The PDK used here is ASAP7 with modified .lib files: the timing, capacitance and power values were changed, while the .lef, .gds and wire RC files are unchanged. All results below are for the modified .lib, and differ from what the original PDK gives.

## config.mk

```make
export PLATFORM = asap7
export DESIGN_NAME = spi_sd_cmd_engine
export DESIGN_NICKNAME = d
export VERILOG_FILES = /design/src/rtl/spi_sd_cmd_engine.sv
export SDC_FILE = /design/constraint.sdc
export NUM_CORES = 1
export LEC_CHECK = 0
export BC_NLDM_LIB_FILES = /design/modified/asap7sc7p5t_AO_RVT_FF_nldm_211120.lib /design/modified/asap7sc7p5t_INVBUF_RVT_FF_nldm_220122.lib /design/modified/asap7sc7p5t_OA_RVT_FF_nldm_211120.lib /design/modified/asap7sc7p5t_SIMPLE_RVT_FF_nldm_211120.lib /design/modified/asap7sc7p5t_SEQ_RVT_FF_nldm_220123.lib
export BUFFER_PORTS_ARGS = -buffer_cell BUFx2_ASAP7_75t_R
export CORE_UTILIZATION = 40
export CORNER = BC
export CTS_CLUSTER_SIZE = 10
export DETAILED_ROUTE_END_ITERATION = 6
export MAX_ROUTING_LAYER = M5
export PLACE_DENSITY_LB_ADDON = 0.25
export RECOVER_POWER = 25
export SETUP_SLACK_MARGIN = 40.0
export SYNTH_ARGS = -nofsm -noshare
export SYNTH_HDL_FRONTEND = slang
export SYNTH_SLANG_ARGS = --single-unit
```

## constraint.sdc

```tcl
# times in ps, capacitances in fF
create_clock -name spi_clk_i -period 485 [get_ports spi_clk_i]
set_clock_uncertainty 10 [all_clocks]
set_input_delay 48.5 -clock spi_clk_i [delete_from_list [all_inputs] [get_ports spi_clk_i]]
set_output_delay 48.5 -clock spi_clk_i [all_outputs]
set_load 2 [all_outputs]
```

## src/rtl/spi_sd_cmd_engine.sv

```systemverilog
// spi_sd_cmd_engine: SPI-mode SD command engine (48-bit frame out, R1 poll, optional 32-bit trailer, dummy clocks)
module spi_sd_cmd_engine #(
  parameter int CLK_DIV   = 4,
  parameter int NCR_MAX   = 16,
  parameter int INIT_CLKS = 80
) (
  input  logic        spi_clk_i,
  input  logic        spi_rst_i,
  input  logic        spi_valid_i,
  output logic        spi_ready_o,
  input  logic [47:0] spi_cmd_i,
  input  logic        spi_rsplen_i,
  input  logic        spi_dummy_i,
  output logic [7:0]  spi_r1_o,
  output logic [31:0] spi_data_o,
  output logic        spi_done_o,
  output logic        spi_timeout_o,
  output logic        MOSI,
  input  logic        MISO,
  output logic        SCK_SPI,
  output logic        SS
);
  typedef enum logic [2:0] {IDLE, DUMMY, SEND, POLL, RECV, GAP, DONE} state_t;
  localparam int BMAX = INIT_CLKS > 48 ? INIT_CLKS : 48;
  localparam int BW   = $clog2(BMAX);
  localparam int DW   = $clog2(CLK_DIV + 1);
  localparam int NW   = $clog2(NCR_MAX + 1);
  state_t          state_q, state_d;
  logic [DW-1:0]   div_q;
  logic [BW-1:0]   bit_q, bit_end;
  logic [NW-1:0]   byte_q;
  logic [47:0]     sh_q;
  logic [7:0]      r1_q;
  logic [31:0]     data_q;
  logic            sck_q, rsp_q, to_q;
  logic            active, tick, rise, fall, last, accept, r1_hit, ncr_end;
  assign spi_ready_o   = state_q == IDLE;
  assign spi_done_o    = state_q == DONE;
  assign spi_r1_o      = r1_q;
  assign spi_data_o    = data_q;
  assign spi_timeout_o = to_q;
  assign SCK_SPI       = sck_q;
  assign SS            = !(state_q inside {SEND, POLL, RECV, GAP});
  assign MOSI          = state_q == SEND ? sh_q[47] : 1'b1;
  assign active  = !(state_q inside {IDLE, DONE});
  assign tick    = active && div_q == DW'(CLK_DIV - 1);
  assign rise    = tick && !sck_q;
  assign fall    = tick && sck_q;
  assign bit_end = state_q == DUMMY ? BW'(INIT_CLKS - 1) : state_q == SEND ? BW'(47) :
                   state_q == RECV ? BW'(31) : BW'(7);
  assign last    = fall && bit_q == bit_end;
  assign accept  = spi_valid_i && spi_ready_o;
  assign r1_hit  = !sh_q[7];
  assign ncr_end = byte_q == NW'(NCR_MAX - 1);
  always_comb begin
    state_d = state_q;
    case (state_q)
      IDLE:    state_d = accept ? (spi_dummy_i ? DUMMY : SEND) : IDLE;
      DUMMY:   state_d = last ? DONE : DUMMY;
      SEND:    state_d = last ? POLL : SEND;
      POLL:    state_d = !last ? POLL : r1_hit ? (rsp_q ? RECV : GAP) : ncr_end ? GAP : POLL;
      RECV:    state_d = last ? GAP : RECV;
      GAP:     state_d = last ? DONE : GAP;
      DONE:    state_d = IDLE;
      default: state_d = IDLE;
    endcase
  end
  always_ff @(posedge spi_clk_i or posedge spi_rst_i) begin
    if (spi_rst_i) begin
      state_q <= IDLE;
      div_q   <= '0;
      bit_q   <= '0;
      byte_q  <= '0;
      sh_q    <= '0;
      sck_q   <= 1'b0;
      rsp_q   <= 1'b0;
      to_q    <= 1'b0;
      r1_q    <= 8'h00;
      data_q  <= '0;
    end else begin
      state_q <= state_d;
      div_q   <= (tick || !active) ? '0 : div_q + 1'b1;
      sck_q   <= active && (tick ? !sck_q : sck_q);
      if (fall) bit_q <= last ? '0 : bit_q + 1'b1;
      // Command bits leave on falling edges; response bits enter on rising edges
      if (fall && state_q == SEND) sh_q <= {sh_q[46:0], 1'b1};
      if (rise && state_q inside {POLL, RECV}) sh_q <= {sh_q[46:0], MISO};
      if (last && state_q == POLL) begin
        if (r1_hit) r1_q <= sh_q[7:0];
        else if (ncr_end) begin
          r1_q <= 8'hFF;
          to_q <= 1'b1;
        end
        byte_q <= (r1_hit || ncr_end) ? '0 : byte_q + 1'b1;
      end
      if (last && state_q == RECV) data_q <= sh_q[31:0];
      if (accept) begin
        sh_q   <= spi_cmd_i;
        rsp_q  <= spi_rsplen_i;
        to_q   <= 1'b0;
        bit_q  <= '0;
        byte_q <= '0;
      end
    end
  end
endmodule

```

## asap7_excerpts/config.mk

```make
# Excerpt of asap7/config.mk
# A value set with ?= is a default, which the design's own settings replace.
export DONT_USE_CELLS          = *x1p*_ASAP7* *xp*_ASAP7*
export DONT_USE_CELLS          += SDF* ICG*
export MIN_ROUTING_LAYER       ?= M2
export MIN_CLK_ROUTING_LAYER   ?= M4
export MAX_ROUTING_LAYER       ?= M7
```

## asap7_excerpts/tech.lef

```lef
# Excerpt of asap7/lef/asap7_tech_1x_201209.lef
LAYER M2
  TYPE ROUTING ;
  DIRECTION HORIZONTAL ;
  WIDTH 0.018 ;
  PITCH 0.045 0.036 ;
END M2
LAYER M3
  TYPE ROUTING ;
  DIRECTION VERTICAL ;
  PITCH 0.036 ;
  WIDTH 0.018 ;
END M3
LAYER M4
  TYPE ROUTING ;
  DIRECTION HORIZONTAL ;
  PITCH 0.048 ;
  WIDTH 0.024 ;
END M4
LAYER M5
  TYPE ROUTING ;
  DIRECTION VERTICAL ;
  PITCH 0.048 ;
  WIDTH 0.024 ;
END M5
LAYER M6
  TYPE ROUTING ;
  DIRECTION HORIZONTAL ;
  PITCH 0.064 ;
  WIDTH 0.032 ;
END M6
LAYER M7
  TYPE ROUTING ;
  DIRECTION VERTICAL ;
  PITCH 0.064 ;
  WIDTH 0.032 ;
  TYPE ROUTING ;
  DIRECTION VERTICAL ;
END M7
# Excerpt of asap7/lef/asap7sc7p5t_28_R_1x_220121a.lef
SITE asap7sc7p5t
  CLASS CORE ;
  SIZE 0.054 BY 0.270 ;
END asap7sc7p5t
```

## asap7_excerpts/setRC.tcl

```tcl
# Excerpt of asap7/setRC.tcl
# Resistance in kohm and capacitance in fF, per um of wire. Final timing uses extracted values instead.
set_layer_rc -layer M2 -resistance 4.62311E-02 -capacitance 1.84542E-01
set_layer_rc -layer M3 -resistance 3.63251E-02 -capacitance 1.53955E-01
set_layer_rc -layer M4 -resistance 2.03083E-02 -capacitance 1.89434E-01
set_layer_rc -layer M5 -resistance 1.93005E-02 -capacitance 1.71593E-01
set_layer_rc -layer M6 -resistance 1.18619E-02 -capacitance 1.76146E-01
set_layer_rc -layer M7 -resistance 1.25311E-02 -capacitance 1.47030E-01
set_wire_rc -signal -resistance 3.23151E-02 -capacitance 1.73323E-01
set_wire_rc -clock -resistance 5.13971E-02 -capacitance 1.44549E-01
```

## asap7_excerpts/modified/cells.lib

```liberty
/* Modified .lib (not the original ASAP7 values) */
/* Excerpt of the modified library that the flow read. It holds, for a selection of cell families,
   the type with the most instances after synthesis of the first run. It also covers part of the
   worst setup path after synthesis of the first run. Some of that path's arcs have their delay
   table, with only the index points near the path's slews and loads. Of an arc's conditions, only
   those that set its delay on the path are kept. Further tables are examples, with their first few
   index points only. Units and nominal conditions, the same in each file, are given once.
   Everything else is left out. */
/* /design/modified/asap7sc7p5t_AO_RVT_FF_nldm_211120.lib (modified) */
library (asap7sc7p5t_AO_RVT_FF_nldm_211120) {
  delay_model : table_lookup;
  capacitive_load_unit (1,ff);
  leakage_power_unit : "1pW";
  time_unit : "1ps";
  voltage_unit : "1V";
  nom_voltage : 0.77;
  lu_table_template (delay_template_7x7_x1) {
    variable_1 : input_net_transition;
    variable_2 : total_output_net_capacitance;
  }
  power_lut_template (power_template_7x7_x1) {
    variable_1 : input_transition_time;
    variable_2 : total_output_net_capacitance;
  }
  cell (AO211x2_ASAP7_75t_R) {
    area : 0.23328;
    pin (Y) {
      direction : output;
      function : "(A1 * A2) + (B) + (C)";
      max_capacitance : 92.16;
      timing () {
        related_pin : "A2";
        timing_sense : positive_unate;
        timing_type : combinational;
        cell_fall (delay_template_7x7_x1) {
          index_1 ("10, 20");
          index_2 ("2.88, 5.76");
          values ( \
            "13.8815, 16.6491", \
            "15.0417, 17.8115" \
          );
        }
      }
    }
    pin (A1) {
      direction : input;
      capacitance : 1.25879;
    }
    pin (A2) {
      direction : input;
      capacitance : 1.19282;
    }
    pin (B) {
      direction : input;
      capacitance : 1.13877;
    }
    pin (C) {
      direction : input;
      capacitance : 1.18952;
    }
  }
  cell (AO21x1_ASAP7_75t_R) {
    area : 0.08748;
    leakage_power () {
      value : 67.2524;
    }
    pin (Y) {
      direction : output;
      function : "(A1 * A2) + (B)";
      max_capacitance : 46.08;
      internal_power () {
        related_pin : "B";
        when : "(!A1 * !A2)";
        rise_power (power_template_7x7_x1) {
          index_1 ("5, 10");
          index_2 ("0.72, 1.44, 2.88");
          values ( \
            "0.090931, 0.0952088, 0.0989186", \
            "0.0865649, 0.0900849, 0.0939247" \
          );
        }
      }
    }
    pin (A1) {
      direction : input;
      capacitance : 0.78121;
    }
    pin (A2) {
      direction : input;
      capacitance : 0.799058;
    }
    pin (B) {
      direction : input;
      capacitance : 0.799423;
    }
  }
}
/* /design/modified/asap7sc7p5t_INVBUF_RVT_FF_nldm_220122.lib (modified) */
library (asap7sc7p5t_INVBUF_RVT_FF_nldm_211120) {
  lu_table_template (delay_template_7x7_x1) {
    variable_1 : input_net_transition;
    variable_2 : total_output_net_capacitance;
  }
  cell (BUFx12f_ASAP7_75t_R) {
    area : 0.26244;
    pin (Y) {
      direction : output;
      function : "A";
      max_capacitance : 368.64;
      timing () {
        related_pin : "A";
        timing_sense : positive_unate;
        timing_type : combinational;
        cell_fall (delay_template_7x7_x1) {
          index_1 ("5, 10");
          index_2 ("5.76, 11.52, 23.04");
          values ( \
            "8.69892, 9.93922, 12.0086", \
            "9.83691, 11.0781, 13.1632" \
          );
        }
      }
    }
    pin (A) {
      direction : input;
      capacitance : 2.36759;
    }
  }
  cell (BUFx2_ASAP7_75t_R) {
    area : 0.0729;
    leakage_power () {
      value : 69.5829;
    }
    pin (Y) {
      direction : output;
      function : "A";
      max_capacitance : 92.16;
    }
    pin (A) {
      direction : input;
      capacitance : 0.525108;
    }
  }
  cell (INVx1_ASAP7_75t_R) {
    area : 0.04374;
    leakage_power () {
      value : 46.6412;
    }
    pin (Y) {
      direction : output;
      function : "!A";
      max_capacitance : 46.08;
    }
    pin (A) {
      direction : input;
      capacitance : 0.916179;
    }
  }
  cell (INVx3_ASAP7_75t_R) {
    area : 0.0729;
    pin (Y) {
      direction : output;
      function : "!A";
      max_capacitance : 92.16;
      timing () {
        related_pin : "A";
        timing_sense : negative_unate;
        timing_type : combinational;
        cell_fall (delay_template_7x7_x1) {
          index_1 ("10, 20");
          index_2 ("2.88, 5.76, 11.52");
          values ( \
            "5.17884, 7.19915, 10.748", \
            "6.58962, 9.25552, 13.3698" \
          );
        }
      }
    }
    pin (A) {
      direction : input;
      capacitance : 2.62566;
    }
  }
}
/* /design/modified/asap7sc7p5t_OA_RVT_FF_nldm_211120.lib (modified) */
library (asap7sc7p5t_OA_RVT_FF_nldm_211120) {
  lu_table_template (delay_template_7x7_x1) {
    variable_1 : input_net_transition;
    variable_2 : total_output_net_capacitance;
  }
  power_lut_template (power_template_7x7_x1) {
    variable_1 : input_transition_time;
    variable_2 : total_output_net_capacitance;
  }
  cell (OA21x2_ASAP7_75t_R) {
    area : 0.10206;
    leakage_power () {
      value : 129.048;
    }
    pin (Y) {
      direction : output;
      function : "(A1 * B) + (A2 * B)";
      max_capacitance : 92.16;
      timing () {
        related_pin : "B";
        timing_sense : positive_unate;
        timing_type : combinational;
        when : "(A1 * !A2)";
        cell_rise (delay_template_7x7_x1) {
          index_1 ("5, 10, 20");
          index_2 ("1.44, 2.88");
          values ( \
            "9.89457, 11.4506", \
            "10.4546, 12.0097", \
            "11.5483, 13.1012" \
          );
        }
      }
      internal_power () {
        related_pin : "B";
        when : "(!A1 * A2)";
        rise_power (power_template_7x7_x1) {
          index_1 ("5, 10, 20");
          index_2 ("1.44, 2.88, 5.76");
          values ( \
            "0.252054, 0.263718, 0.276717", \
            "0.245205, 0.256095, 0.269784", \
            "0.239684, 0.247477, 0.252277" \
          );
        }
      }
    }
    pin (A1) {
      direction : input;
      capacitance : 0.562705;
    }
    pin (A2) {
      direction : input;
      capacitance : 0.590126;
    }
    pin (B) {
      direction : input;
      capacitance : 0.579052;
    }
  }
}
/* /design/modified/asap7sc7p5t_SIMPLE_RVT_FF_nldm_211120.lib (modified) */
library (asap7sc7p5t_SIMPLE_RVT_FF_nldm_250407) {
  lu_table_template (delay_template_7x7) {
    variable_1 : input_net_transition;
    variable_2 : total_output_net_capacitance;
  }
  cell (AND2x2_ASAP7_75t_R) {
    area : 0.08748;
    cell_leakage_power : 98.7007;
    leakage_power () {
      value : 98.7007;
    }
    pin (Y) {
      direction : output;
      function : "(A * B)";
      max_capacitance : 92.16;
      timing () {
        related_pin : "A";
        timing_sense : positive_unate;
        timing_type : combinational;
        cell_rise (delay_template_7x7) {
          index_1 ("5, 10");
          index_2 ("1.44, 2.88, 5.76");
          values ( \
            "11.5812, 13.5643, 16.9851", \
            "12.3543, 14.3354, 17.7517" \
          );
        }
      }
    }
    pin (A) {
      direction : input;
      capacitance : 0.723875;
    }
    pin (B) {
      direction : input;
      capacitance : 0.738574;
    }
  }
  cell (NAND2x1_ASAP7_75t_R) {
    area : 0.08748;
    cell_leakage_power : 67.9112;
    leakage_power () {
      value : 67.9112;
    }
    pin (Y) {
      direction : output;
      function : "(!A) + (!B)";
      max_capacitance : 46.08;
      timing () {
        related_pin : "B";
        timing_sense : negative_unate;
        timing_type : combinational;
        cell_rise (delay_template_7x7) {
          index_1 ("5, 10");
          index_2 ("0.72, 1.44, 2.88");
          values ( \
            "4.48532, 5.9847, 8.83958", \
            "5.61879, 7.1398, 10.0009" \
          );
        }
      }
    }
    pin (A) {
      direction : input;
      capacitance : 1.1653;
    }
    pin (B) {
      direction : input;
      capacitance : 1.16699;
    }
  }
  cell (NOR2x1_ASAP7_75t_R) {
    area : 0.08748;
    cell_leakage_power : 38.992;
    leakage_power () {
      value : 38.992;
    }
    pin (Y) {
      direction : output;
      function : "(!A * !B)";
      max_capacitance : 46.08;
      timing () {
        related_pin : "A";
        timing_sense : negative_unate;
        timing_type : combinational;
        cell_rise (delay_template_7x7) {
          index_1 ("5, 10");
          index_2 ("0.72, 1.44, 2.88");
          values ( \
            "3.70679, 4.73882, 6.75734", \
            "4.37261, 5.43758, 7.4662" \
          );
        }
      }
    }
    pin (A) {
      direction : input;
      capacitance : 1.06765;
    }
    pin (B) {
      direction : input;
      capacitance : 1.08211;
    }
  }
  cell (OR2x2_ASAP7_75t_R) {
    area : 0.08748;
    pin (Y) {
      direction : output;
      function : "(A) + (B)";
      max_capacitance : 92.16;
      timing () {
        related_pin : "B";
        timing_sense : positive_unate;
        timing_type : combinational;
        cell_fall (delay_template_7x7) {
          index_1 ("10, 20");
          index_2 ("1.44, 2.88, 5.76");
          values ( \
            "9.38932, 10.6887, 12.8615", \
            "10.9948, 12.2869, 14.4647" \
          );
        }
      }
    }
    pin (A) {
      direction : input;
      capacitance : 0.72339;
    }
    pin (B) {
      direction : input;
      capacitance : 0.720773;
    }
  }
  cell (OR3x1_ASAP7_75t_R) {
    area : 0.08748;
    cell_leakage_power : 91.0084;
    leakage_power () {
      value : 91.0084;
    }
    pin (Y) {
      direction : output;
      function : "(A) + (B) + (C)";
      max_capacitance : 46.08;
    }
    pin (A) {
      direction : input;
      capacitance : 0.823656;
    }
    pin (B) {
      direction : input;
      capacitance : 0.772616;
    }
    pin (C) {
      direction : input;
      capacitance : 0.814298;
    }
  }
  cell (TIEHIx1_ASAP7_75t_R) {
    area : 0.04374;
    cell_leakage_power : 1.3924;
    leakage_power () {
      value : 1.3924;
    }
    pin (H) {
      direction : output;
      function : "1";
    }
  }
  cell (XNOR2x2_ASAP7_75t_R) {
    area : 0.16038;
    cell_leakage_power : 155.909;
    leakage_power () {
      value : 155.909;
    }
    pin (Y) {
      direction : output;
      function : "(A * B) + (!A * !B)";
      max_capacitance : 92.16;
    }
    pin (A) {
      direction : input;
      capacitance : 0.984838;
    }
    pin (B) {
      direction : input;
      capacitance : 0.923049;
    }
  }
  cell (XOR2x2_ASAP7_75t_R) {
    area : 0.16038;
    pin (Y) {
      direction : output;
      function : "(A * !B) + (!A * B)";
      max_capacitance : 92.16;
      timing () {
        related_pin : "B";
        timing_sense : non_unate;
        timing_type : combinational;
        cell_rise (delay_template_7x7) {
          index_1 ("5, 10, 20");
          index_2 ("2.88, 5.76, 11.52");
          values ( \
            "18.1984, 21.2899, 26.8338", \
            "19.3323, 22.416, 27.962", \
            "21.3732, 24.4585, 30.0015" \
          );
        }
      }
    }
    pin (A) {
      direction : input;
      capacitance : 0.906202;
    }
    pin (B) {
      direction : input;
      capacitance : 0.984383;
    }
  }
}
/* /design/modified/asap7sc7p5t_SEQ_RVT_FF_nldm_220123.lib (modified) */
library (asap7sc7p5t_SEQ_RVT_FF_nldm_220123) {
  lu_table_template (delay_template_7x7) {
    variable_1 : input_net_transition;
    variable_2 : total_output_net_capacitance;
  }
  power_lut_template (passive_power_template_7x1) {
    variable_1 : input_transition_time;
  }
  cell (DFFASRHQNx1_ASAP7_75t_R) {
    area : 0.37908;
    leakage_power () {
      value : 291.727;
    }
    pin (QN) {
      direction : output;
      function : "IQN";
      max_capacitance : 46.08;
      timing () {
        related_pin : "CLK";
        timing_sense : non_unate;
        timing_type : rising_edge;
        cell_fall (delay_template_7x7) {
          index_1 ("5, 10");
          index_2 ("2.88, 5.76, 11.52");
          values ( \
            "31.7945, 38.3451, 48.9095", \
            "32.8403, 39.3889, 49.9529" \
          );
        }
      }
    }
    pin (CLK) {
      direction : input;
      capacitance : 0.543404;
      internal_power () {
        when : "(!D * !RESETN * !SETN * !QN)";
        rise_power (passive_power_template_7x1) {
          index_1 ("5, 10");
          values ( \
            "0.32112, 0.316474" \
          );
        }
      }
    }
    pin (D) {
      direction : input;
      capacitance : 0.673303;
    }
    pin (RESETN) {
      direction : input;
      capacitance : 0.867142;
    }
    pin (SETN) {
      direction : input;
      capacitance : 1.25762;
    }
    ff (IQN,IQNN) {
      clear : "!SETN";
      clocked_on : "CLK";
      next_state : "!D";
      preset : "!RESETN";
    }
  }
}
```

(results with the modified .lib)
-- Yosys cells after proc, flatten, opt, wreduce, memory -nomap -nowiden
Cells that the tools add are included.
- equal/unequal tests: 10
- add/sub/neg operators: 3
- mux-type cells: 32
- reductions and logical operators: 27
- operator list (kind ; number):
    $mux 48 ; 3
    $mux 7 ; 4
    $mux 5 ; 4
    $pmux 3 s6 ; 1
    $mux 8 ; 2
    $mux 3 ; 5
    $reduce_bool 2->1 ; 6
    $logic_and 1x1->1 ; 10
    $eq 3x2->1 const B ; 3
    $eq 3x3->1 const B ; 3
    $mux 1 ; 9
    $add 7x1->7 const B ; 1
    $eq 7x7->1 ; 1
    $mux 2 ; 3
    $mux 6 ; 1
    $add 5x1->5 const B ; 1
    $eq 5x4->1 const B ; 1
    $logic_not 1->1 ; 4
    $reduce_bool 4->1 ; 1
    $add 3x1->3 const B ; 1
    $eq 3x1->1 const B ; 1
    $logic_not 3->1 ; 1
    $reduce_and 3->1 ; 1
    $reduce_bool 3->1 ; 1
    3 further kinds ; 4
- flip-flop bits (word level): 109
- output and inout bits: 46
- word-level logic and storage cells: 82
- bits of input ports: 54

-- Depth between registers and ports, before layout
Gate-level depths: netlist of the first run.
- depth in word-level cells: 9
- depth in mapped cells: 10
- mapped depth without buffers: 7

-- Worst setup path before layout of the first run
Ideal clock, no wire load.
- kind: register to register
- from: reg state_q[2]
- to: reg sh_q[10]
- slack: 317.8 ps
- library setup time: 9.8 ps
- period minus slack after synthesis: 167.2 ps
- data required time: 465.2 ps
- path buffers: 3
- stages on the path, launching flop included: 11
- data arrival time: 147.4 ps
- cells stage by stage: DFFASRHQNx1 -> XOR2x2 -> INVx3 -> AO211x2 -> OR2x2 -> OA211x2 -> BUFx3 -> BUFx12f -> BUFx12f -> NAND2x1 -> OA21x2
- longest elaborated chain between the ends: 8
- elaborated cells on any way between the ends: 17
- those cells by class: eq/ne (4); mux (2); reduce/logical (11)
- RTL lines (what ; line ; text):
    start, declared ; 28 ; state_t state_q, state_d;
    start signal, assigned ; 81 ; state_q <= state_d;
    $eq 3x3->1 / $logic_not 3->1 (equally long branches) ; 45, 37 ;
    $reduce_bool 2->1 ; 45 ; assign active = !(state_q inside {IDLE, DONE});
    $logic_not 1->1 ; 45 ;
    $logic_and 1x1->1 ; 46 ; assign tick = active && div_q == DW'(CLK_DIV - 1);
    $logic_and 1x1->1 ; 47 ; assign rise = tick && !sck_q;
    $logic_and 1x1->1 ; 87 ; if (rise && state_q inside {POLL, RECV}) sh_q <= {sh_q[46:0], MISO};
    $mux 48 ; 87 ;
    $mux 48 ; 97 ; if (accept) begin
    end signal, assigned ; 86 ; if (fall && state_q == SEND) sh_q <= {sh_q[46:0], 1'b1};
    end signal, assigned ; 87 ;
    end signal, assigned ; 98 ; sh_q <= spi_cmd_i;
    end, declared ; 32 ; logic [47:0] sh_q;
Several ways; a longest one is shown, not always the timed one.
A chain may end at the register's enable or synchronous reset.

-- Final worst setup path of the first run
- from: reg state_q[0]
- to: reg data_q[21] (netlist: spi_data_o[21])
- longest elaborated chain between the ends: 7
- elaborated cells on any way between the ends: 15
- those cells by class: eq/ne (5); mux (3); reduce/logical (7)
- RTL lines (what ; line ; text):
    $eq 3x3->1, or another cell as far along ; 50, 96 ;
    $mux 5 / $reduce_bool 2->1 (equally long branches) ; 50, 45 ;
    $mux 6 / $logic_not 1->1 (equally long branches) ; 49, 45 ;
    $mux 7 / $logic_and 1x1->1 (equally long branches) ; 49, 46 ;
    $eq 7x7->1 / $logic_and 1x1->1 (equally long branches) ; 51, 48 ;
    $logic_and 1x1->1 ; 51 ; assign last = fall && bit_q == bit_end;
    $logic_and 1x1->1 * ; 96 ; if (last && state_q == RECV) data_q <= sh_q[31:0];
    end signal, assigned ; 96 ;
    end, declared ; 34 ; logic [31:0] data_q;
Mark *: on every way between the ends. The rest lies on a longest branch, timed or not.

-- Cells and area after synthesis of the first run, for the excerpt's cell types
- cells by type (cell type ; number ; total area (µm²)):
    DFFASRHQNx1 ; 109 ; 41.320
    OA21x2 ; 86 ; 8.777
    AO21x1 ; 56 ; 4.899
    NAND2x1 ; 56 ; 4.899
    INVx1 ; 56 ; 2.449
    NOR2x1 ; 54 ; 4.724
    BUFx2 ; 31 ; 2.260
    AND2x2 ; 15 ; 1.312
    OR3x1 ; 11 ; 0.962
    OR2x2 ; 5 ; 0.437
    AO211x2 ; 3 ; 0.700
    XNOR2x2 ; 3 ; 0.481
    XOR2x2 ; 3 ; 0.481
    BUFx12f ; 2 ; 0.525
    INVx3 ; 1 ; 0.073
    TIEHIx1 ; 1 ; 0.044
    other types (19) ; 115 ; 12.918
    all cells ; 607 ; 87.261

-- Worst setup path after synthesis of the first run, arc by arc
Ideal clock, no wire load.
- kind: register to register
- launch clock arrival: 0.0 ps
- arc by arc (cell type ; pins ; edge in and out ; input slew (ps) ; fanout ; load capacitance (fF) ; cell delay (ps)):
    DFFASRHQNx1 ; CLK -> QN ; rise -> fall ; 0.0 ; 4 ; 3.34 ; 31.8
    XOR2x2 ; B -> Y ; fall -> rise ; 19.7 ; 3 ; 4.47 ; 23.0
    INVx3 ; A -> Y ; rise -> fall ; 12.3 ; 4 ; 6.04 ; 7.9
    AO211x2 ; A2 -> Y ; fall -> fall ; 10.2 ; 6 ; 4.82 ; 15.8
    OR2x2 ; B -> Y ; fall -> fall ; 10.7 ; 3 ; 2.32 ; 10.3
    OA211x2 ; A2 -> Y ; fall -> fall ; 5.4 ; 1 ; 0.63 ; 12.7
    BUFx3 ; A -> Y ; fall -> fall ; 5.6 ; 5 ; 4.78 ; 11.2
    BUFx12f ; A -> Y ; fall -> fall ; 8.0 ; 10 ; 10.72 ; 10.4
    BUFx12f ; A -> Y ; fall -> fall ; 6.4 ; 10 ; 11.67 ; 10.3
    NAND2x1 ; B -> Y ; fall -> rise ; 6.7 ; 1 ; 0.58 ; 4.6
    OA21x2 ; B -> Y ; rise -> rise ; 8.8 ; 1 ; 0.67 ; 9.5
- data arrival time: 147.4 ps
- data required time: 465.2 ps
- slack: 317.8 ps

(results with the modified .lib)
==> results.tsv, run 1 <==
metric	value	unit
DRT M2 WL	661	um
TritonCTS clock tree	built	
CP Class	reg -> reg	
M4 WL	129	um
register clock-pin slew on the reported worst setup and hold paths	19	ps
WHS	10.2	ps
final wirelength	1710	um
Internal	0.000275	W
largest net degree at the start of global routing	63	
share of cells above drive strength 1	31.5	%
total area of sequential cells	41.3	um^2
CTS Buf Count	9	
Initial Util	40.6	%
worst path cell trace	INVx1, AND4x1, AO221x1, AOI21x1, AND4x1, BUFx3, AOI21x1	
Req. time, crit path	507	ps
synthesis warning total	1	
routed vias	6030	
PortBufs	99	
Seq/Total Area, Yosys	47.4	%
full die area	281	um^2
Ant. Diodes	0	
CORE AREA	215	um^2
setup bufs post-CTS	0	
Synth Cell Area	87.3	um^2
H-tree depth	3	
RSZ-0062 raised after global routing	false	
Final Util	46.7	%
Routed Antenna Nets	0	
cell taking the most area after synthesis	DFFASRHQNx1	
1st-iter DRT viols	225	
Pre-antenna DRT Iters	4	
Sw Share	35.4	%
reg2reg setup slack	182	ps
global-route wire length before repair	2770	um
Post-Syn Area per Cell	0.144	um^2
vias per cell	6.75	
top post-synthesis cells by area	DFFASRHQNx1 (47%), OA21x2 (10%), AOI21x1 (5.9%)	
sw power	0.000151	W
final period utilization	62.6	%
GRT overflow	0	
outcome	complete, but fails checks	
crit path time final	303	ps
M3 wire len	848	um
HPWL after detailed placement	1220	um
DR WL/cell	1.91	um
Critical Path Sink Type	flip-flop	
critical path's largest stage delay	86	ps
critical path's top delay family	simple AND/OR/NAND/NOR gates	
DR DRC count	0	
Max Root-Sink Buffers	2	
final setup vio count	0	
P_leak	61.2	nW
Seq cells post-synth	109	
Die W	16.8	um
asr flop ratio synth	100	%
# hold bufs at CTS	0	
crit path max fanout	21	
Logic pwr share	5.9	%
final net count	834	
worst slew pin tran	270	ps
site row count	54	
WP data arrival	325	ps
Pwr Density	4250	nW/um^2
max-cap viol count	1	
maximum VDD drop	1.39	mV
highest clock rate	3300	MHz
library cells used by synthesis	35	
sequential power share	53.7	%
Top Ports	100	
Critical Path Start Type	flip-flop	
Hold/Removal Path Class	in -> reg	
fraction of synthesized cell area taken by the top area cell type	47.4	%
vias in the first global route	5603	
Slew HR	15.6	%
final count of hold timing violations	0	
failing checks	capacitance limit	
most frequent cells in the layout	DFFASRHQNx1 (109), TIEHIx1 (109), BUFx2 (100), OA21x2 (86), INVx1 (57)	
Fillers	1144	
Die Height	16.8	um
Area Growth Syn to Fin	14.9	%
Critical-path top delay cell	AND4x1	
CTS root buffer	BUFx4	
Setup TNS Final	0	ps
Resized cells post-CTS	0	
Mapped Cells	607	
clock power share	40.4	%
total clock sinks	109	
GP Congestion	0.624	
Main synth FF type	DFFASRHQNx1	
crit path buf inv count	2	
multi-input logic area	38.9	um^2
Skew-Pair Late Insertion Delay	36	ps
final max-slew violation count	0	
GRT Overall Usage	9.72	%
==> kinds of logic (layout without fill, tap and decap cells) <==
kind of cell | Yosys count | in the layout | synth area share [%]
flops | 109 | 109 | 47.4
other cells | 1 | 109 | 0.0501
xor+xnor | 6 | 6 | 1.10
compound gates | 208 | 208 | 25.2
simple gates | 176 | 176 | 18.3
buf+inv | 107 | 177 | 7.99
==> path summary, 6_finish.rpt <==
| kind | start | to | cells past startpoint |
|---|---|---|---|
| min in group asynchronous | spi_rst_i | sh_q[21] | 2 |
| setup / recovery | state_q[0] | spi_data_o[21] | 7 |
| hold / removal | spi_rsplen_i | rsp_q | 2 |
| max in group asynchronous | spi_rst_i | byte_q[0] | 3 |
| hold reg to reg | byte_q[4] | byte_q[4] | 1 |
| setup reg to reg | state_q[0] | spi_data_o[21] | 7 |
==> state kept, by name, summed over array words and instances, names as in the netlist <==
register / count
SCK_SPI: 1
bit_q: 7
byte_q: 5
div_q: 3
rsp_q: 1
sh_q: 48
spi_data_o: 32
spi_r1_o: 8
spi_timeout_o: 1
state_q: 3
==> through the flow <==
step	instance area [um^2]	std cells	power (W)	setup slack (ps)
after floorplan	92.0	715	0.000252	246
after global placement	98.3	876	0.000260	196
after detailed placement	98.6	877	0.000260	187
after CTS	100	893	0.000428	185
after global routing	100	893	0.000439	170
final	100	893	0.000426	182
==> metal layers <==
metal / vias to the layer above / track usage [%] / share of wire (%)
M7: - / - / 0
M5: 0 / 2.85 / 4.1
M1: 2249 / - / -
M2: 3393 / 17.2 / 39
M3: 313 / 14.7 / 50
M6: 0 / - / 0
M4: 75 / 1.92 / 7.5
==> cell usage after synthesis, types with 2 or more instances <==
cell / n
AND2x2: 15
AND3x1: 13
AND4x1: 5
AND5x1: 4
AO211x2: 3
AO21x1: 56
AOI211x1: 3
AOI21x1: 44
BUFx12f: 2
BUFx2: 31
BUFx3: 14
BUFx6f: 3
DFFASRHQNx1: 109
INVx1: 56
NAND2x1: 56
NAND3x1: 2
NOR2x1: 54
OA211x2: 7
OA21x2: 86
OAI21x1: 4
OR2x2: 5
OR3x1: 11
OR3x2: 3
OR4x1: 4
OR5x1: 3
XNOR2x2: 3
XOR2x2: 3
==> worst register-to-register path, stage by stage, from the launching register on <==
cell and delay, ps:
DFFASRHQNx1 62, INVx1 31, AND4x1 14, AO221x1 19, AOI21x1 29, AND4x1 87
BUFx3 37, AOI21x1 10
==> cell type report <==
type | instances | area share (%)
flip-flops and latches | 109 | 41.2
inverters | 57 | 2.49
tie cells | 109 | 4.75
multi-input cells | 390 | 38.8
well taps | 108 | 3.14
clock buffers | 10 | 1.03
repair buffers | 104 | 7.85
clock inverters | 6 | 0.727
==> power by group through the flow <==
stage / clock [W] / combinational [W] / sequential (W)
finish: 0.000172 / 0.0000251 / 0.000229
global route: 0.000183 / 0.0000270 / 0.000229
CTS: 0.000175 / 0.0000250 / 0.000229
detailed placement: 0 / 0.0000250 / 0.000235
global placement: 0 / 0.0000250 / 0.000235
floorplan: 0 / 0.0000152 / 0.000237
(Power assumes the default switching activity.)
==> run 2, diff against run 1 <==
--- a/config.mk
+++ b/config.mk
@@ -5,6 +5,7 @@
 export SDC_FILE = /design/constraint.sdc
 export NUM_CORES = 1
 export LEC_CHECK = 0
+export ABC_AREA = 1
 export BC_NLDM_LIB_FILES = /design/modified/asap7sc7p5t_AO_RVT_FF_nldm_211120.lib /design/modified/asap7sc7p5t_INVBUF_RVT_FF_nldm_220122.lib /design/modified/asap7sc7p5t_OA_RVT_FF_nldm_211120.lib /design/modified/asap7sc7p5t_SIMPLE_RVT_FF_nldm_211120.lib /design/modified/asap7sc7p5t_SEQ_RVT_FF_nldm_220123.lib
 export BUFFER_PORTS_ARGS = -buffer_cell BUFx2_ASAP7_75t_R
 export CORE_UTILIZATION = 40
==> constraint.sdc (replaced) <==
# times in ps, capacitances in fF
create_clock -name spi_clk_i -period 280 [get_ports spi_clk_i]
set_clock_uncertainty 10 [all_clocks]
set_input_delay 28 -clock spi_clk_i [delete_from_list [all_inputs] [get_ports spi_clk_i]]
set_output_delay 28 -clock spi_clk_i [all_outputs]
set_load 2 [all_outputs]
(results with the modified .lib)
==> run 2 against run 1 <==
Against the previous run: the run now ends clean; combinational power grew to 42 times the previous value; area after synthesis grew 3.8%; clock-buffer cell count grew 3; via count grew 1.7%; register-to-register slack lost 130 ps; clock power grew 80%; die area grew 3.3%; non-clock buffer count grew 55; critical path type unchanged; highest routed layer unchanged.
==> results.tsv, run 2 <==
metric	value	unit
outcome	complete, no violations	
final net count	942	
Pre-antenna DRT Iters	4	
Area Growth Syn to Fin	20.2	%
H-tree depth	3	
Resized cells post-CTS	0	
vias in the first global route	5624	
max-cap viol count	0	
1st-iter DRT viols	105	
register clock-pin slew on the reported worst setup and hold paths	18	ps
final count of hold timing violations	0	
Fillers	1244	
Synth Cell Area	90.6	um^2
sequential power share	38.1	%
TritonCTS clock tree	built	
total power	0.00220	W
crit path time final	231	ps
synthesis warning total	1	
final cell count without fillers	1003	
Skew-Pair Late Insertion Delay	36	ps
Initial Util	40.6	%
Max Root-Sink Buffers	2	
CP Class	reg -> reg	
full die area	291	um^2
Main synth FF type	DFFASRHQNx1	
Routed Antenna Nets	0	
Critical Path Sink Type	flip-flop	
library cells used by synthesis	30	
site row count	55	
Req. time, crit path	295	ps
highest clock rate	4330	MHz
global-route wire length before repair	2760	um
max FFs per register	48	
Sw Share	45.0	%
WP data arrival	247	ps
Slew HR	38.7	%
PortBufs	99	
most common cell after layout, fill and taps aside	BUFx2	
CTS Buf Count	9	
Mapped Cells	646	
# hold bufs at CTS	50	
worst slew pin tran	196	ps
Top Ports	100	
maximum VDD drop	5.57	mV
largest net degree at the start of global routing	54	
Seq/Total Area, Yosys	45.6	%
most frequent cells in the layout	BUFx2 (152), DFFASRHQNx1 (109), TIEHIx1 (109), NOR2x1 (101), INVx1 (87)	
final setup vio count	0	
fraction of synthesized cell area taken by the top area cell type	45.6	%
DR DRC count	0	
Hold/Removal Path Class	in -> reg	
RSZ-0062 raised after global routing	false	
placed insts	936	
top post-synthesis cells by area	DFFASRHQNx1 (46%), NOR2x1 (9.8%), OAI21x1 (8.9%)	
total clock sinks	109	
Reg with most FFs	sh_q	
clock power share	14.1	%
GRT overflow	0	
multi-input logic area	41.7	um^2
CTS root buffer	BUFx4	
setup bufs post-CTS	0	
asr flop ratio synth	100	%
P_leak	59.8	nW
crit path max fanout	53	
Pwr Density	20200	nW/um^2
vias per cell	6.12	
sw power	0.000988	W
Ant. Diodes	0	
cell taking the most area after synthesis	DFFASRHQNx1	
total area of sequential cells	41.3	um^2
Die W	17.0	um
Final Util	48.8	%
DR WL/cell	1.72	um
Internal	0.00121	W
count leader, synth	DFFASRHQNx1	
share of cells above drive strength 1	30.2	%
CORE AREA	223	um^2
Setup TNS Final	0	ps
routed vias	6134	
HPWL after detailed placement	1250	um
Die Height	17.0	um
Post-Syn Area per Cell	0.140	um^2
GRT Overall Usage	9.72	%
final max-slew violation count	0	
final period utilization	82.5	%
reg2reg setup slack	49	ps
final wirelength	1720	um
top post-synthesis cells by count	DFFASRHQNx1 (109), NOR2x1 (101), INVx1 (88)	
Logic pwr share	47.8	%
GP Congestion	0.593	
Critical Path Start Type	flip-flop	
Seq cells post-synth	109	
## run 2: cell types whose count changed after synthesis, moves of 5 or more
cell	change
AND4x1	-5
AOI21x1	-39
AND3x1	-8
OR3x1	-10
OAI21x1	+65
OA21x2	-33
NOR2x1	+47
AND2x2	-11
NAND2x2	+21
BUFx3	-8
NOR3x1	+8
BUFx2	-9
INVx1	+32
NAND2x1	+11
## run 2: cell type report
class | count | share of cell area, %
Tie cell | 109 | 4.38
Sequential cell | 109 | 38.0
Inverter | 90 | 3.67
Multi-Input combinational cell | 410 | 38.3
Tap cell | 110 | 2.95
Clock inverter | 3 | 0.228
Clock buffer | 13 | 1.45
Timing Repair Buffer | 159 | 11.0
## run 2: cell families after synthesis
kind of cell / Yosys count / share of synthesized area (%)
AO/OA/AOI/OAI: 186 / 21.4
XOR/XNOR: 6 / 1.08
buffers and inverters: 126 / 8.26
flip-flops: 109 / 45.6
other: 1 / 0.0483
AND/OR/NAND/NOR: 218 / 23.6
## run 2: routing by layer
layer,GRT usage (%),wire (um)
M7,-,0
M6,-,0
M5,2.55,61
M4,1.71,115
M3,14.3,822
M2,18.2,721
## run 2: worst max-delay path: stages (launching register included)
cell	delay [ps]
DFFASRHQNx1	50
INVx2	13
OR4x1	34
INVx2	16
AO21x1	13
NOR2x1	6
BUFx6f	11
NAND2x1	15
OA21x2	11
## run 2: power groups by stage
| stage | clock (W) | combinational [W] | sequential, W |
|---|---|---|---|
| 5_1_grt | 0.000330 | 0.00110 | 0.000849 |
| 3_3_place_gp | 0 | 0.00103 | 0.000849 |
| 3_5_place_dp | 0 | 0.00104 | 0.000849 |
| 4_1_cts | 0.000315 | 0.00105 | 0.000838 |
| 2_1_floorplan | 0 | 0.000995 | 0.000811 |
| 6_report | 0.000310 | 0.00105 | 0.000837 |
## run 2: final timing paths
check | startpoint | endpoint | cells past startpoint
worst min register to register | spi_data_o[3] | spi_data_o[3] | 1
worst min-delay path | spi_dummy_i | state_q[1] | 4
worst max register to register | state_q[2] | sh_q[31] | 8
max in group asynchronous | spi_rst_i | sh_q[32] | 3
worst max-delay path | state_q[2] | sh_q[31] | 8
min in group asynchronous | spi_rst_i | sh_q[10] | 2
## run 2: stage by stage
stage                     hold WS [ps]  area [um^2]  setup slack, ps
after floorplan                   14.3         95.3             61.5
after global placement            15.1          103             66.8
after CTS                      0.00583          109             62.0
final                             2.08          109             48.9
after detailed placement          15.2          103             64.4
after global routing             0.350          109             50.2
==> run 3, diff against run 2 <==
==> constraint.sdc (replaced) <==
# times in ps, capacitances in fF
create_clock -name spi_clk_i -period 230 [get_ports spi_clk_i]
set_clock_uncertainty 10 [all_clocks]
set_input_delay 23 -clock spi_clk_i [delete_from_list [all_inputs] [get_ports spi_clk_i]]
set_output_delay 23 -clock spi_clk_i [all_outputs]
set_load 2 [all_outputs]
(results with the modified .lib)
==> run 3 against run 2 <==
Against the previous run: die area unchanged; final cell count increased by 2.6%; critical endpoint is now spi_r1_o[5]; wire length fell by 0.29%; first-iteration DRC count is 22% higher; sequential power increased by 19%; critical path depth increased by 2.
==> results.tsv, run 3 (synthesis results as in run 2) <==
metric	value	unit
total power	0.00269	W
TritonCTS clock tree	built	
final count of hold timing violations	0	
Internal	0.00151	W
full die area	291	um^2
DR DRC count	0	
CTS Buf Count	9	
global-route wire length before repair	2720	um
Slew HR	59.6	%
Setup TNS Final	0	ps
site row count	55	
total clock sinks	109	
GP Congestion	0.592	
Critical Path Sink Type	flip-flop	
RSZ-0062 raised after global routing	false	
vias in the first global route	5752	
crit path time final	185	ps
GRT Overall Usage	9.53	%
Logic pwr share	49.4	%
WHS	2.49	ps
Initial Util	40.6	%
Pwr Density	24200	nW/um^2
Pre-antenna DRT Iters	3	
Sw Share	44.1	%
Ant. Diodes	0	
Die Height	17.0	um
outcome	complete, no violations	
Reg with most FFs	sh_q	
Routed Antenna Nets	0	
Skew-Pair Late Insertion Delay	35	ps
Req. time, crit path	244	ps
most frequent cells in the layout	BUFx2 (161), DFFASRHQNx1 (109), TIEHIx1 (109), NOR2x1 (101), INVx1 (87)	
GRT overflow	0	
largest net degree at the start of global routing	85	
clock power share	13.4	%
sequential power share	37.2	%
Hold/Removal Path Class	in -> reg	
M3 wire len	800	um
WP data arrival	199	ps
CTS root buffer	BUFx4	
final wirelength	1720	um
HPWL after detailed placement	1250	um
H-tree depth	3	
vias per cell	6.07	
final period utilization	80.4	%
DRT M2 WL	717	um
final net count	969	
CP Class	reg -> reg	
Area Growth Syn to Fin	22.7	%
PortBufs	99	
sw power	0.00119	W
max-cap viol count	0	
maximum VDD drop	6.71	mV
final setup vio count	0	
final max-slew violation count	0	
Die W	17.0	um
Max Root-Sink Buffers	2	
Top Ports	100	
highest clock rate	5410	MHz
P_leak	61.6	nW
CORE AREA	223	um^2
crit path max fanout	18	
1st-iter DRT viols	128	
max FFs per register	48	
register clock-pin slew on the reported worst setup and hold paths	17	ps
Critical Path Start Type	flip-flop	
most common cell after layout, fill and taps aside	BUFx2	
share of cells above drive strength 1	32.2	%
DR WL/cell	1.67	um
routed vias	6248	
worst slew pin tran	129	ps
M4 WL	126	um
## run 3: cell types whose count changed in the layout (fill, tap and decap cells not counted)
cell / change
INVx3: -1
INVx4: -2
BUFx8: +1
BUFx2: +9
BUFx3: +17
BUFx4: +2
## run 3: final timing paths
| check | start | to | slack (ps) | cells past startpoint |
|---|---|---|---|---|
| max | state_q[1] | spi_r1_o[5] | 45 | 10 |
| min | spi_cmd_i[38] | sh_q[38] | 2 | 4 |
| max reg2reg | state_q[1] | spi_r1_o[5] | 45 | 10 |
| min reg2reg | spi_data_o[21] | spi_data_o[21] | 15 | 1 |
| max in group asynchronous | spi_rst_i | sh_q[37] | 113 | 4 |
| min in group asynchronous | spi_rst_i | spi_data_o[8] | 21 | 3 |
## run 3: repair_timing
item / CTS / global route
setup endpoints to repair: 4 / 57
setup buffers: 3 / 11
hold buffers: 53 / 6
pin swaps: 0 / 3
gates resized for setup: 0 / 1
hold endpoints to repair: 72 / 6
## run 3: worst max-delay path: stages (launching register included)
cell,delay (ps)
DFFASRHQNx1,39
BUFx3,15
XOR2x2,18
OAI21x1,6
OR2x2,14
NOR3x2,7
NAND2x2,6
BUFx3,20
NOR2x1,13
NAND2x2,11
OAI21x1,7
## run 3: layer usage
metal / GRT usage [%] / part of all wire [%]
M6: - / 0
M5: 2.89 / 4.3
M7: - / 0
M3: 13.8 / 47
M4: 2.05 / 7.3
M2: 17.4 / 42
## run 3: power groups by stage
| stage | combinational (W) | clock, W | sequential (W) |
|---|---|---|---|
| after floorplan | 0.00121 | 0 | 0.000985 |
| after global placement | 0.00126 | 0 | 0.00103 |
| after detailed placement | 0.00127 | 0 | 0.00103 |
| after CTS | 0.00130 | 0.000371 | 0.00101 |
| after global routing | 0.00140 | 0.000389 | 0.00101 |
| final | 0.00133 | 0.000360 | 0.00100 |
## run 3: stage by stage
step	cell area (um^2)	std cells	setup WS (ps)	util [%]
finish	111	1029	45.0	49.8
detailed placement	104	941	40.9	46.6
floorplan	95.3	754	74.9	-
global route	111	1029	39.5	49.8
global placement	104	941	43.2	46.6
CTS	110	1012	40.5	49.2
## run 3: layout make-up
class                      instances  area (um^2)
clock buffer                      15         1.78
fill                            1221          112
inverter                          90         3.99
multi-input combinational        410         41.7
sequential                       109         41.3
tap                              110         3.21
tie                              109         4.77
timing repair buffer             186         14.3
